`src/rtl/mux_scan_n.sv`:
```
// N-channel registered mux with manual select and auto-scan modes.
// Optional channel masking is compiled in with `define MUX_SCAN_MASK_EN.
module mux_scan_n #(
  parameter int WIDTH = 1,
  parameter int NCH   = 4,
  parameter int SELW  = 2,
  parameter int DWELL = 1
) (
  input  logic                 clk,
  input  logic                 rst,
  input  logic [NCH*WIDTH-1:0] din,
  input  logic                 mode,
  input  logic [SELW-1:0]      sel,
  input  logic                 en,
`ifdef MUX_SCAN_MASK_EN
  input  logic [NCH-1:0]       ch_mask,
`endif
  output logic [WIDTH-1:0]     dout,
  output logic [SELW-1:0]      ch,
  output logic                 valid,
  output logic                 wrap,
  output logic                 err
);

  localparam int DCW = (DWELL > 1) ? $clog2(DWELL) : 1;

  logic [WIDTH-1:0] dout_q, dout_d;
  logic [SELW-1:0]  ch_q, ch_d;
  logic [SELW-1:0]  ptr_q, ptr_d;
  logic [DCW-1:0]   dcnt_q, dcnt_d;
  logic             valid_q, valid_d;
  logic             wrap_q, wrap_d;
  logic             err_q, err_d;

  logic [NCH-1:0]   mask_w;
  logic             sel_ok, ptr_ok, any_en, found_after, dwell_done;
  logic [WIDTH-1:0] sel_data, ptr_data;
  logic [SELW-1:0]  nxt_after, nxt_any, nxt_ptr;

`ifdef MUX_SCAN_MASK_EN
  assign mask_w = ch_mask;
`else
  assign mask_w = '1;
`endif

  // Static slices only: an out-of-range sel simply matches no channel.
  always_comb begin
    sel_ok   = 1'b0;
    sel_data = '0;
    ptr_ok   = 1'b0;
    ptr_data = '0;
    for (int k = 0; k < NCH; k++) begin
      if (int'(sel) == k) begin
        sel_ok   = mask_w[k];
        sel_data = din[k*WIDTH +: WIDTH];
      end
      if (int'(ptr_q) == k) begin
        ptr_ok   = mask_w[k];
        ptr_data = din[k*WIDTH +: WIDTH];
      end
    end
  end

  // Next enabled channel: lowest enabled index above ptr, else lowest overall.
  // Falling back to the lowest overall is exactly the next<=ptr wrap case.
  always_comb begin
    found_after = 1'b0;
    nxt_after   = '0;
    nxt_any     = '0;
    for (int k = NCH - 1; k >= 0; k--) begin
      if (mask_w[k]) begin
        nxt_any = SELW'(k);
        if (k > int'(ptr_q)) begin
          found_after = 1'b1;
          nxt_after   = SELW'(k);
        end
      end
    end
    any_en     = |mask_w;
    nxt_ptr    = found_after ? nxt_after : nxt_any;
    dwell_done = (int'(dcnt_q) == DWELL - 1);
  end

  always_comb begin
    dout_d  = dout_q;
    ch_d    = ch_q;
    ptr_d   = ptr_q;
    dcnt_d  = dcnt_q;
    err_d   = err_q;
    valid_d = 1'b0;
    wrap_d  = 1'b0;
    if (!mode) begin
      ptr_d  = '0;
      dcnt_d = '0;
      if (en) begin
        if (sel_ok) begin
          dout_d  = sel_data;
          ch_d    = sel;
          valid_d = 1'b1;
          err_d   = 1'b0;
        end else begin
          err_d = 1'b1;
        end
      end
    end else if (en) begin
      err_d = 1'b0;
      if (!any_en) begin
        ptr_d = ptr_q;
      end else if (!ptr_ok) begin
        ptr_d  = nxt_ptr;
        dcnt_d = '0;
      end else begin
        dout_d  = ptr_data;
        ch_d    = ptr_q;
        valid_d = 1'b1;
        if (dwell_done) begin
          dcnt_d = '0;
          ptr_d  = nxt_ptr;
          wrap_d = !found_after;
        end else begin
          dcnt_d = dcnt_q + DCW'(1);
        end
      end
    end
  end

  always_ff @(posedge clk) begin
    if (rst) begin
      dout_q  <= '0;
      ch_q    <= '0;
      ptr_q   <= '0;
      dcnt_q  <= '0;
      valid_q <= 1'b0;
      wrap_q  <= 1'b0;
      err_q   <= 1'b0;
    end else begin
      dout_q  <= dout_d;
      ch_q    <= ch_d;
      ptr_q   <= ptr_d;
      dcnt_q  <= dcnt_d;
      valid_q <= valid_d;
      wrap_q  <= wrap_d;
      err_q   <= err_d;
    end
  end

  assign dout  = dout_q;
  assign ch    = ch_q;
  assign valid = valid_q;
  assign wrap  = wrap_q;
  assign err   = err_q;

endmodule
```
`config.mk`:
```
export PLATFORM = ihp-sg13g2
export DESIGN_NAME = mux_scan_n
export DESIGN_NICKNAME = d
export VERILOG_FILES = /design/src/rtl/mux_scan_n.sv
export SDC_FILE = /design/constraint.sdc
export NUM_CORES = 1
export LEC_CHECK = 0
export BUFFER_PORTS_ARGS = -buffer_cell sg13g2_buf_2
export CELL_PAD_IN_SITES_DETAIL_PLACEMENT = 1
export CELL_PAD_IN_SITES_GLOBAL_PLACEMENT = 2
export CORE_AREA = 24 24 87 90
export CTS_CLUSTER_DIAMETER = 100
export DETAILED_ROUTE_END_ITERATION = 12
export DIE_AREA = 0 0 111 114
export PLACE_DENSITY = 0.54
export RECOVER_POWER = 25
export SLEW_MARGIN = 20
export SYNTH_ARGS = -nofsm -noshare
export SYNTH_HDL_FRONTEND = slang
export SYNTH_SLANG_ARGS = --single-unit
export TNS_END_PERCENT = 30
```
`constraint.sdc`:
```
create_clock -name clk -period 1.55 [get_ports clk]
set_input_delay 0.3875 -clock clk [delete_from_list [all_inputs] [get_ports clk]]
set_output_delay 0.3875 -clock clk [all_outputs]
set_load 0.03 [all_outputs]
```
==> tab_implementation.tex, run 1 <==
\begin{tabular}{lr}
\hline
Metric & Value \\
\hline
\multicolumn{2}{l}{\textbf{Power and ir drop}} \\
\quad Combinational Power Share & 11.7\% \\
\quad Switching share of power & 18.43\% \\
\quad Peak ir drop on the vdd network & 785.2 uV \\
\quad Clock share of power & 21.6\% \\
\quad Fraction of power consumed by sequential logic & 66.6\% \\
\quad Pwr/cell area & 450.7 nW/um\^{}2 \\
\quad Leakage power & 180.2 nW \\
\quad P\_sw & 0.00007082 W \\
\quad Total internal power & 0.0003134 W \\
\multicolumn{2}{l}{\textbf{Worst setup path}} \\
\quad CP Capture Type & output port \\
\quad Cell-by-cell listing of the critical path & buf\_2 \\
\quad Category of the critical setup timing path & flip-flop to output port \\
\quad Critical path's slowest cell & dfrbpq\_1 \\
\quad Critical path depth & 1 \\
\quad Worst EP required & 1.16 ns \\
\quad CP delay by family, top & flip-flops \\
\quad Worst Path Max Fanout & 2 \\
\quad Minimum setup slack among reg-to-reg paths & 0.85 ns \\
\quad Count of cells along the worst register-to-register path & 3 \\
\quad Worst Setup Start Kind & flip-flop \\
\quad Signal arrival time at the worst endpoint & 0.47 ns \\
\quad Capturing point of the worst reg2reg path & dout\$\_SDFFE\_PP0P\_ \\
\quad Longest individual stage delay on the worst path & 0.20 ns \\
\quad Critical R2R Launch & ptr\_q[0]\$\_SDFFE\_PP0P\_ \\
\quad Bufs and invs on worst path & 1 \\
\multicolumn{2}{l}{\textbf{Timing}} \\
\quad Unrepaired setup endpoints after global routing & no \\
\quad Clock period minus worst slack & 0.8568 ns \\
\quad Share of the cycle needed by the critical path after routing & 55.28\% \\
\quad Final TNS setup & 0 ns \\
\quad Actual slew at the worst max-slew pin & 0.1444 ns \\
\quad FMAX & 1.167 GHz \\
\quad Worst rel slew slack & 94.24\% \\
\quad Number of endpoints failing setup at the final stage & 0 \\
\quad Count of endpoints failing hold in the final timing report & 0 \\
\quad Worst-case clock skew & 0.001135 ns \\
\quad Pins over their fanout limit & 0 \\
\quad Number of max-slew violations in the final report & 0 \\
\multicolumn{2}{l}{\textbf{Final layout}} \\
\quad Diodes inserted & 0 \\
\quad Final non-filler cell total & 61 \\
\quad \# fillers & 297 \\
\quad Ratio of cells with drive above 1 in the final layout & 24.59\% \\
\quad Final Net Count & 72 \\
\quad Area growth syn-to-layout & 29.12\% \\
\multicolumn{2}{l}{\textbf{Flow run}} \\
\quad Total of max-cap violations & 0 \\
\multicolumn{2}{l}{\textbf{Clock network}} \\
\quad Post-CTS setup buffer count & 0 \\
\quad Clock transition at the register clock pins on the worst setup and hold paths after CTS & 0.05 ns \\
\quad Clk sinks & 7 \\
\quad Clock latency reported for the late side of the worst-skew pair & 0.15 ns \\
\quad Gates resized, CTS repair & 0 \\
\quad Number of buffers inserted during clock tree synthesis & 3 \\
\quad Root buffer cell & buf\_2 \\
\quad CTS tree & built \\
\quad Level count of the clock H-tree & 1 \\
\quad Number of buffers on the longest clock path & 2 \\
\quad Number of hold buffers added after cts & 0 \\
\multicolumn{2}{l}{\textbf{Route}} \\
\quad Antenna Nets Post-Route & 0 \\
\quad Post-Route WL & 1429 um \\
\quad WL per Instance & 23.43 um \\
\quad Via count & 294 \\
\quad DR DRC count & 0 \\
\quad Detailed-routing iteration count for the pre-antenna-repair pass & 3 \\
\quad Routed vias/inst & 4.820 \\
\quad First DRT Iteration DRCs & 7 \\
\multicolumn{2}{l}{\textbf{Run status}} \\
\quad Status & finished clean \\
\multicolumn{2}{l}{\textbf{Die}} \\
\quad Initial core utilization & 17.37\% \\
\quad Width of the die & 111 um \\
\quad Number of cell rows & 16 \\
\quad Core area & 3803 um\^{}2 \\
\quad Area of the die & 12650 um\^{}2 \\
\quad Tap Count & 0 \\
\quad I/O pin count & 16 \\
\quad Die Span Y & 114 um \\
\multicolumn{2}{l}{\textbf{Hold path}} \\
\quad Hold Startpoint & ch[0]\$\_SDFFE\_PP0P\_ \\
\quad Path category of the worst min-delay check & flip-flop to flip-flop \\
\quad WHS Path Cells & 2 \\
\quad Endpoint with the worst hold slack & ch[0]\$\_SDFFE\_PP0P\_ \\
\multicolumn{2}{l}{\textbf{Place}} \\
\quad HPWL after DPL & 1247 um \\
\quad Instance count after placement with tap cells included & 57 \\
\quad Routability Congestion & 0.5059 \\
\quad Buffers on Ports & 14 \\
\multicolumn{2}{l}{\textbf{GRT}} \\
\quad Global-route wire length before repair & 2289 um \\
\quad Maximum number of pins on one net before global-route repair & 8 \\
\quad Antenna violations before repair & 0 \\
\quad Sum of overflow across all layers after global routing & 0 \\
\quad Vias in the first global route & 352 \\
\quad Total routing resource utilization after global routing & 1.824\% \\
\multicolumn{2}{l}{\textbf{Synth}} \\
\quad Netlist area before placement & 660.4 um\^{}2 \\
\quad Yosys warning total & 1 \\
\quad Avg Synthesized Cell Area & 17.38 um\^{}2 \\
\quad Cells after Synth & 38 \\
\quad Portion of the post-synthesis area used by sequential elements & 51.93\% \\
\quad Number of unique standard cell types used by synthesis & 16 \\
\quad Register bit count reported by yosys & 7 \\
\hline
\end{tabular}
==> cell type report <==
class                      instances  area (um^2)  area share, %
inverter                           4        21.77          2.553
timing repair buffer              14        123.4          14.47
clock inverter                     1        5.443         0.6383
multi-input combinational         24        274.0          32.13
clock buffer                       3        27.22          3.191
sequential                         7        342.9          40.21
tie                                8        58.06          6.809
==> registers in the layout (all words and copies together), names as in the netlist <==
| signal | flops |
|---|---|
| ptr_q | 2 |
| dout | 1 |
| ch | 2 |
| wrap | 1 |
| valid | 1 |
==> cell usage after synthesis <==
| master | count | area share (%) |
|---|---|---|
| a22oi_1 | 1 | 1.6 |
| mux4_1 | 1 | 5.8 |
| nand2_1 | 2 | 2.2 |
| a21oi_1 | 4 | 5.5 |
| inv_1 | 4 | 3.3 |
| tielo | 1 | 1.1 |
| xnor2_1 | 2 | 4.4 |
| tiehi | 1 | 1.1 |
| nor3_1 | 2 | 2.7 |
| and2_1 | 1 | 1.4 |
| nor2_1 | 5 | 5.5 |
| dfrbpq_1 | 7 | 52 |
| o21ai_1 | 2 | 2.7 |
| mux2_1 | 3 | 8.2 |
| nor2b_1 | 1 | 1.4 |
| buf_1 | 1 | 1.1 |
==> placed cells by master (no fill, tap or decap) <==
cell       n
nor2_1     5
mux4_1     1
xnor2_1    2
mux2_1     3
tielo      1
and2_1     1
buf_2     15
inv_1      5
o21ai_1    2
nor3_1     2
nor2b_1    1
tiehi      7
buf_1      2
nand2_1    2
a21oi_1    4
dfrbpq_1   7
a22oi_1    1
==> worst reg2reg max path, delay by kind of cell, from the launching register on <==
family / cells / stage delay (ns)
muxes: 1 / 0.18
AOI/OAI and AO/OA: 2 / 0.16
DFF: 1 / 0.24
==> cell families (layout without fill, tap and decap cells) <==
kind of cell / after synthesis / after routing / synth area share [%]
other: 2 / 8 / 2.198
AOI/OAI and AO/OA: 7 / 7 / 9.885
muxes: 4 / 4 / 14.01
DFF: 7 / 7 / 51.93
xor gates and xnor gates: 2 / 2 / 4.396
buffers and inverters: 5 / 22 / 4.396
and+or+nand+nor: 11 / 11 / 13.19
==> power groups by stage <==
stage               Clock (W)  Sequential (W)  Combinational (W)
floorplan                   0        0.000265          0.0000209
global placement            0        0.000259          0.0000468
detailed placement          0        0.000259          0.0000463
CTS                 0.0000860        0.000256          0.0000466
global route        0.0000998        0.000256          0.0000508
finish              0.0000832        0.000256          0.0000452
==> worst max-delay path by stage <==
stage	startpoint	to
after floorplan	sel[1]	dout$_SDFFE_PP0P_
after global placement	sel[1]	dout$_SDFFE_PP0P_
after detailed placement	sel[1]	dout$_SDFFE_PP0P_
after CTS	ch[1]$_SDFFE_PP0P_	ch[1]
after global routing	dout$_SDFFE_PP0P_	dout
final	dout$_SDFFE_PP0P_	dout
==> metal layers <==
| layer | wire length [um] | up-vias | GRT usage [%] |
|---|---|---|---|
| Metal5 | 0 | - | 0 |
| Metal1 | - | 169 | - |
| Metal3 | 824 | 0 | 3.524 |
| Metal2 | 605 | 125 | 3.779 |
| Metal4 | 0 | 0 | 0 |
==> per-stage QoR <==
stage | setup WS (ns) | power, W | area [um^2] | hold WS (ns) | util (%)
floorplan | 0.7007 | 0.0002857 | 704.0 | 0.2889 | -
global placement | 0.5992 | 0.0003062 | 823.7 | 0.3127 | 21.66
detailed placement | 0.5658 | 0.0003056 | 823.7 | 0.3127 | 21.66
CTS | 0.6859 | 0.0003885 | 856.4 | 0.3283 | 22.52
global route | 0.6483 | 0.0004066 | 852.8 | 0.3523 | 22.42
finish | 0.6932 | 0.0003844 | 852.8 | 0.3217 | 22.42
No activity file was read; power rests on OpenSTA's default activity.
==> run 2, diff against run 1 <==
==> constraint.sdc (replaced) <==
create_clock -name clk -period 0.9 [get_ports clk]
set_input_delay 0.225 -clock clk [delete_from_list [all_inputs] [get_ports clk]]
set_output_delay 0.225 -clock clk [all_outputs]
set_load 0.03 [all_outputs]
==> run 2 against run 1 <==
  * First-iteration DRC count rose to 2.6 times the previous value
  * Count of clock-buffer cells in the layout stayed put
  * Highest routed layer unchanged
  * Largest power group unchanged
  * Cell area rose by 0.21%
  * Hold slack worse by 0.12 ns
  * Via count rose by 2.7%
==> tab_implementation.tex, run 2 (same netlist as run 1, synthesis figures left out) <==
\begin{tabular}{lr}
\hline
Metric & Value \\
\hline
\multicolumn{2}{l}{\textbf{Run status}} \\
\quad Status & finished clean \\
\multicolumn{2}{l}{\textbf{Final layout}} \\
\quad Ratio of cells with drive above 1 in the final layout & 26.23\% (+1.6 points) \\
\quad Most frequent standard cell in the layout excluding fill and tap cells & buf\_2 \\
\quad Diodes inserted & 0 (unchanged) \\
\quad Final Net Count & 72 (unchanged) \\
\quad Combined area of the multi-input logic cells & 274.0 um\^{}2 (unchanged) \\
\quad Area growth syn-to-layout & 29.40\% \\
\quad Final cell area excluding filler cells & 854.6 um\^{}2 (+0.21\%) \\
\quad Storage element area & 342.9 um\^{}2 (unchanged) \\
\quad Most frequent cells in the layout & buf\_2, dfrbpq\_1, tiehi \\
\quad \# fillers & 302 (+1.7\%) \\
\multicolumn{2}{l}{\textbf{Place}} \\
\quad Routability Congestion & 0.5059 (unchanged) \\
\quad Pre-CTS setup slack & 0.08796 ns (-0.4779 ns) \\
\quad Post-Place Cell Area & 823.7 um\^{}2 (unchanged) \\
\quad Buffers on Ports & 14 (unchanged) \\
\multicolumn{2}{l}{\textbf{Clock network}} \\
\quad Clock latency reported for the late side of the worst-skew pair & 0.15 ns (about the same) \\
\quad Level count of the clock H-tree & 1 (unchanged) \\
\quad Number of buffers on the longest clock path & 2 (unchanged) \\
\quad Number of buffers inserted during clock tree synthesis & 3 (unchanged) \\
\quad Root buffer cell & buf\_2 \\
\quad Gates resized, CTS repair & 0 (unchanged) \\
\quad Post-CTS setup buffer count & 0 (unchanged) \\
\quad Clk sinks & 7 (unchanged) \\
\quad Clock transition at the register clock pins on the worst setup and hold paths after CTS & 0.05 ns (about the same) \\
\quad Number of hold buffers added after cts & 0 (unchanged) \\
\quad CTS tree & built \\
\multicolumn{2}{l}{\textbf{Worst setup path}} \\
\quad Most used cell, CP & a21oi\_1 \\
\quad Worst Setup Start Kind & flip-flop \\
\quad Minimum setup slack among reg-to-reg paths & 0.20 ns (-0.65 ns) \\
\quad Cell-by-cell listing of the critical path & mux2\_1 > a21oi\_1 > a21oi\_1 \\
\quad CP Capture Type & flip-flop \\
\quad Category of the critical setup timing path & flip-flop to flip-flop \\
\quad Capturing point of the worst reg2reg path & dout\$\_SDFFE\_PP0P\_ \\
\quad Longest individual stage delay on the worst path & 0.25 ns (+0.05 ns) \\
\quad Critical path's slowest cell & dfrbpq\_1 \\
\quad Worst Path Max Fanout & 5 (+3) \\
\quad Bufs and invs on worst path & 0 (-1) \\
\quad Critical R2R Launch & ptr\_q[0]\$\_SDFFE\_PP0P\_ \\
\quad Worst EP required & 0.93 ns (-0.23 ns) \\
\quad Count of cells along the worst register-to-register path & 3 (unchanged) \\
\quad CP delay by family, top & flip-flops \\
\quad Signal arrival time at the worst endpoint & 0.74 ns (+0.27 ns) \\
\multicolumn{2}{l}{\textbf{Hold path}} \\
\quad WHS Path Cells & 2 (unchanged) \\
\quad Path category of the worst min-delay check & input port to flip-flop \\
\quad Hold Startpoint & rst \\
\quad Endpoint with the worst hold slack & valid\$\_SDFF\_PP0\_ \\
\multicolumn{2}{l}{\textbf{Timing}} \\
\quad Final TNS setup & 0 ns (unchanged) \\
\quad Pins over their fanout limit & 0 (unchanged) \\
\quad Count of endpoints failing hold in the final timing report & 0 (unchanged) \\
\quad Worst rel slew slack & 94.15\% (about the same) \\
\quad Number of max-slew violations in the final report & 0 (unchanged) \\
\quad Actual slew at the worst max-slew pin & 0.1466 ns (+0.002216 ns) \\
\quad Worst-case clock skew & 0.003021 ns (+0.001886 ns) \\
\quad Number of endpoints failing setup at the final stage & 0 (unchanged) \\
\quad Worst Slack Setup Final & 0.1976 ns (-0.4956 ns) \\
\quad Clock period minus worst slack & 0.7024 ns \\
\quad FMAX & 1.424 GHz \\
\quad Share of the cycle needed by the critical path after routing & 78.04\% \\
\quad Unrepaired setup endpoints after global routing & no \\
\multicolumn{2}{l}{\textbf{Die}} \\
\quad I/O pin count & 16 (unchanged) \\
\quad Area of the die & 12650 um\^{}2 (unchanged) \\
\quad Tap Count & 0 (unchanged) \\
\quad Number of cell rows & 16 (unchanged) \\
\quad Die Span Y & 114 um (unchanged) \\
\quad Core area & 3803 um\^{}2 (unchanged) \\
\quad Width of the die & 111 um (unchanged) \\
\quad Initial core utilization & 17.37\% (unchanged) \\
\multicolumn{2}{l}{\textbf{Route}} \\
\quad Antenna Nets Post-Route & 0 (unchanged) \\
\quad Wire length the detailed router placed on Metal2 & 621 um (+2.6\%) \\
\quad DR DRC count & 0 (unchanged) \\
\quad WL per Instance & 23.64 um (+0.91\%) \\
\quad Via count & 302 (+2.7\%) \\
\quad Post-Route WL & 1442 um (+0.91\%) \\
\quad Metal3 wire len & 820 um (-0.49\%) \\
\quad Detailed-routing iteration count for the pre-antenna-repair pass & 2 (-1) \\
\quad Routed vias/inst & 4.951 (+2.7\%) \\
\quad Metal4 wire length & 0 um (unchanged) \\
\quad Top metal layer carrying routed signals & Metal3 \\
\quad First DRT Iteration DRCs & 18 (+11) \\
\multicolumn{2}{l}{\textbf{GRT}} \\
\quad Antenna violations before repair & 0 (unchanged) \\
\quad Total routing resource utilization after global routing & 1.775\% (-0.049 points) \\
\quad Maximum number of pins on one net before global-route repair & 8 (unchanged) \\
\quad Vias in the first global route & 358 (+1.7\%) \\
\quad Sum of overflow across all layers after global routing & 0 (unchanged) \\
\quad Global-route wire length before repair & 2260 um (-1.3\%) \\
\multicolumn{2}{l}{\textbf{Power and ir drop}} \\
\quad Peak ir drop on the vdd network & 2104 uV (+170\%) \\
\quad Pwr/cell area & 774.4 nW/um\^{}2 (+72\%) \\
\quad Leakage power & 179.5 nW (-0.40\%) \\
\multicolumn{2}{l}{\textbf{Flow run}} \\
\quad Total of max-cap violations & 0 (unchanged) \\
\hline
\end{tabular}
-- run 2: how the worst max path moves through the flow --
stage                                      from           endpoint  slack [ns]  cells past startpoint
after floorplan                          sel[1]  dout$_SDFFE_PP0P_        0.21                      3
after global placement                   sel[1]  dout$_SDFFE_PP0P_        0.11                      4
after detailed placement                 sel[1]  dout$_SDFFE_PP0P_        0.09                      4
after CTS                 ptr_q[0]$_SDFFE_PP0P_  dout$_SDFFE_PP0P_        0.19                      3
after global routing      ptr_q[0]$_SDFFE_PP0P_  dout$_SDFFE_PP0P_        0.15                      3
final                     ptr_q[0]$_SDFFE_PP0P_  dout$_SDFFE_PP0P_        0.20                      3
-- run 2: power breakdown --
part,switching (W),total [W],internal (W)
registers,0.00000572,0.000441,0.000435
clock network,0.0000732,0.000142,0.0000692
logic,0.0000426,0.0000784,0.0000358
total,0.000121,0.000662,0.000540
-- run 2: per-layer routing --
| layer | track usage [%] | up-vias |
|---|---|---|
| Metal3 | 3.637 | 0 |
| Metal1 | - | 169 |
| Metal4 | 0 | 0 |
| Metal2 | 3.394 | 133 |
| Metal5 | 0 | - |
-- run 2: through the flow --
step	util, %	power (W)	instances	hold slack (ns)
detailed placement	21.66	0.0005265	57	0.3072
global placement	21.66	0.0005274	57	0.3127
global route	22.47	0.0007013	61	0.1907
CTS	22.52	0.0006684	61	0.1961
floorplan	-	0.0004920	44	0.2779
finish	22.47	0.0006618	61	0.2002
-- run 2: area by class of cell --
type | instances | share of cell area [%]
clock buffers | 3 | 3.185
clock inverters | 1 | 0.6369
inverters | 4 | 2.548
multi-input cells | 24 | 32.06
flip-flops and latches | 7 | 40.13
tie cells | 8 | 6.794
repair buffers | 14 | 14.65
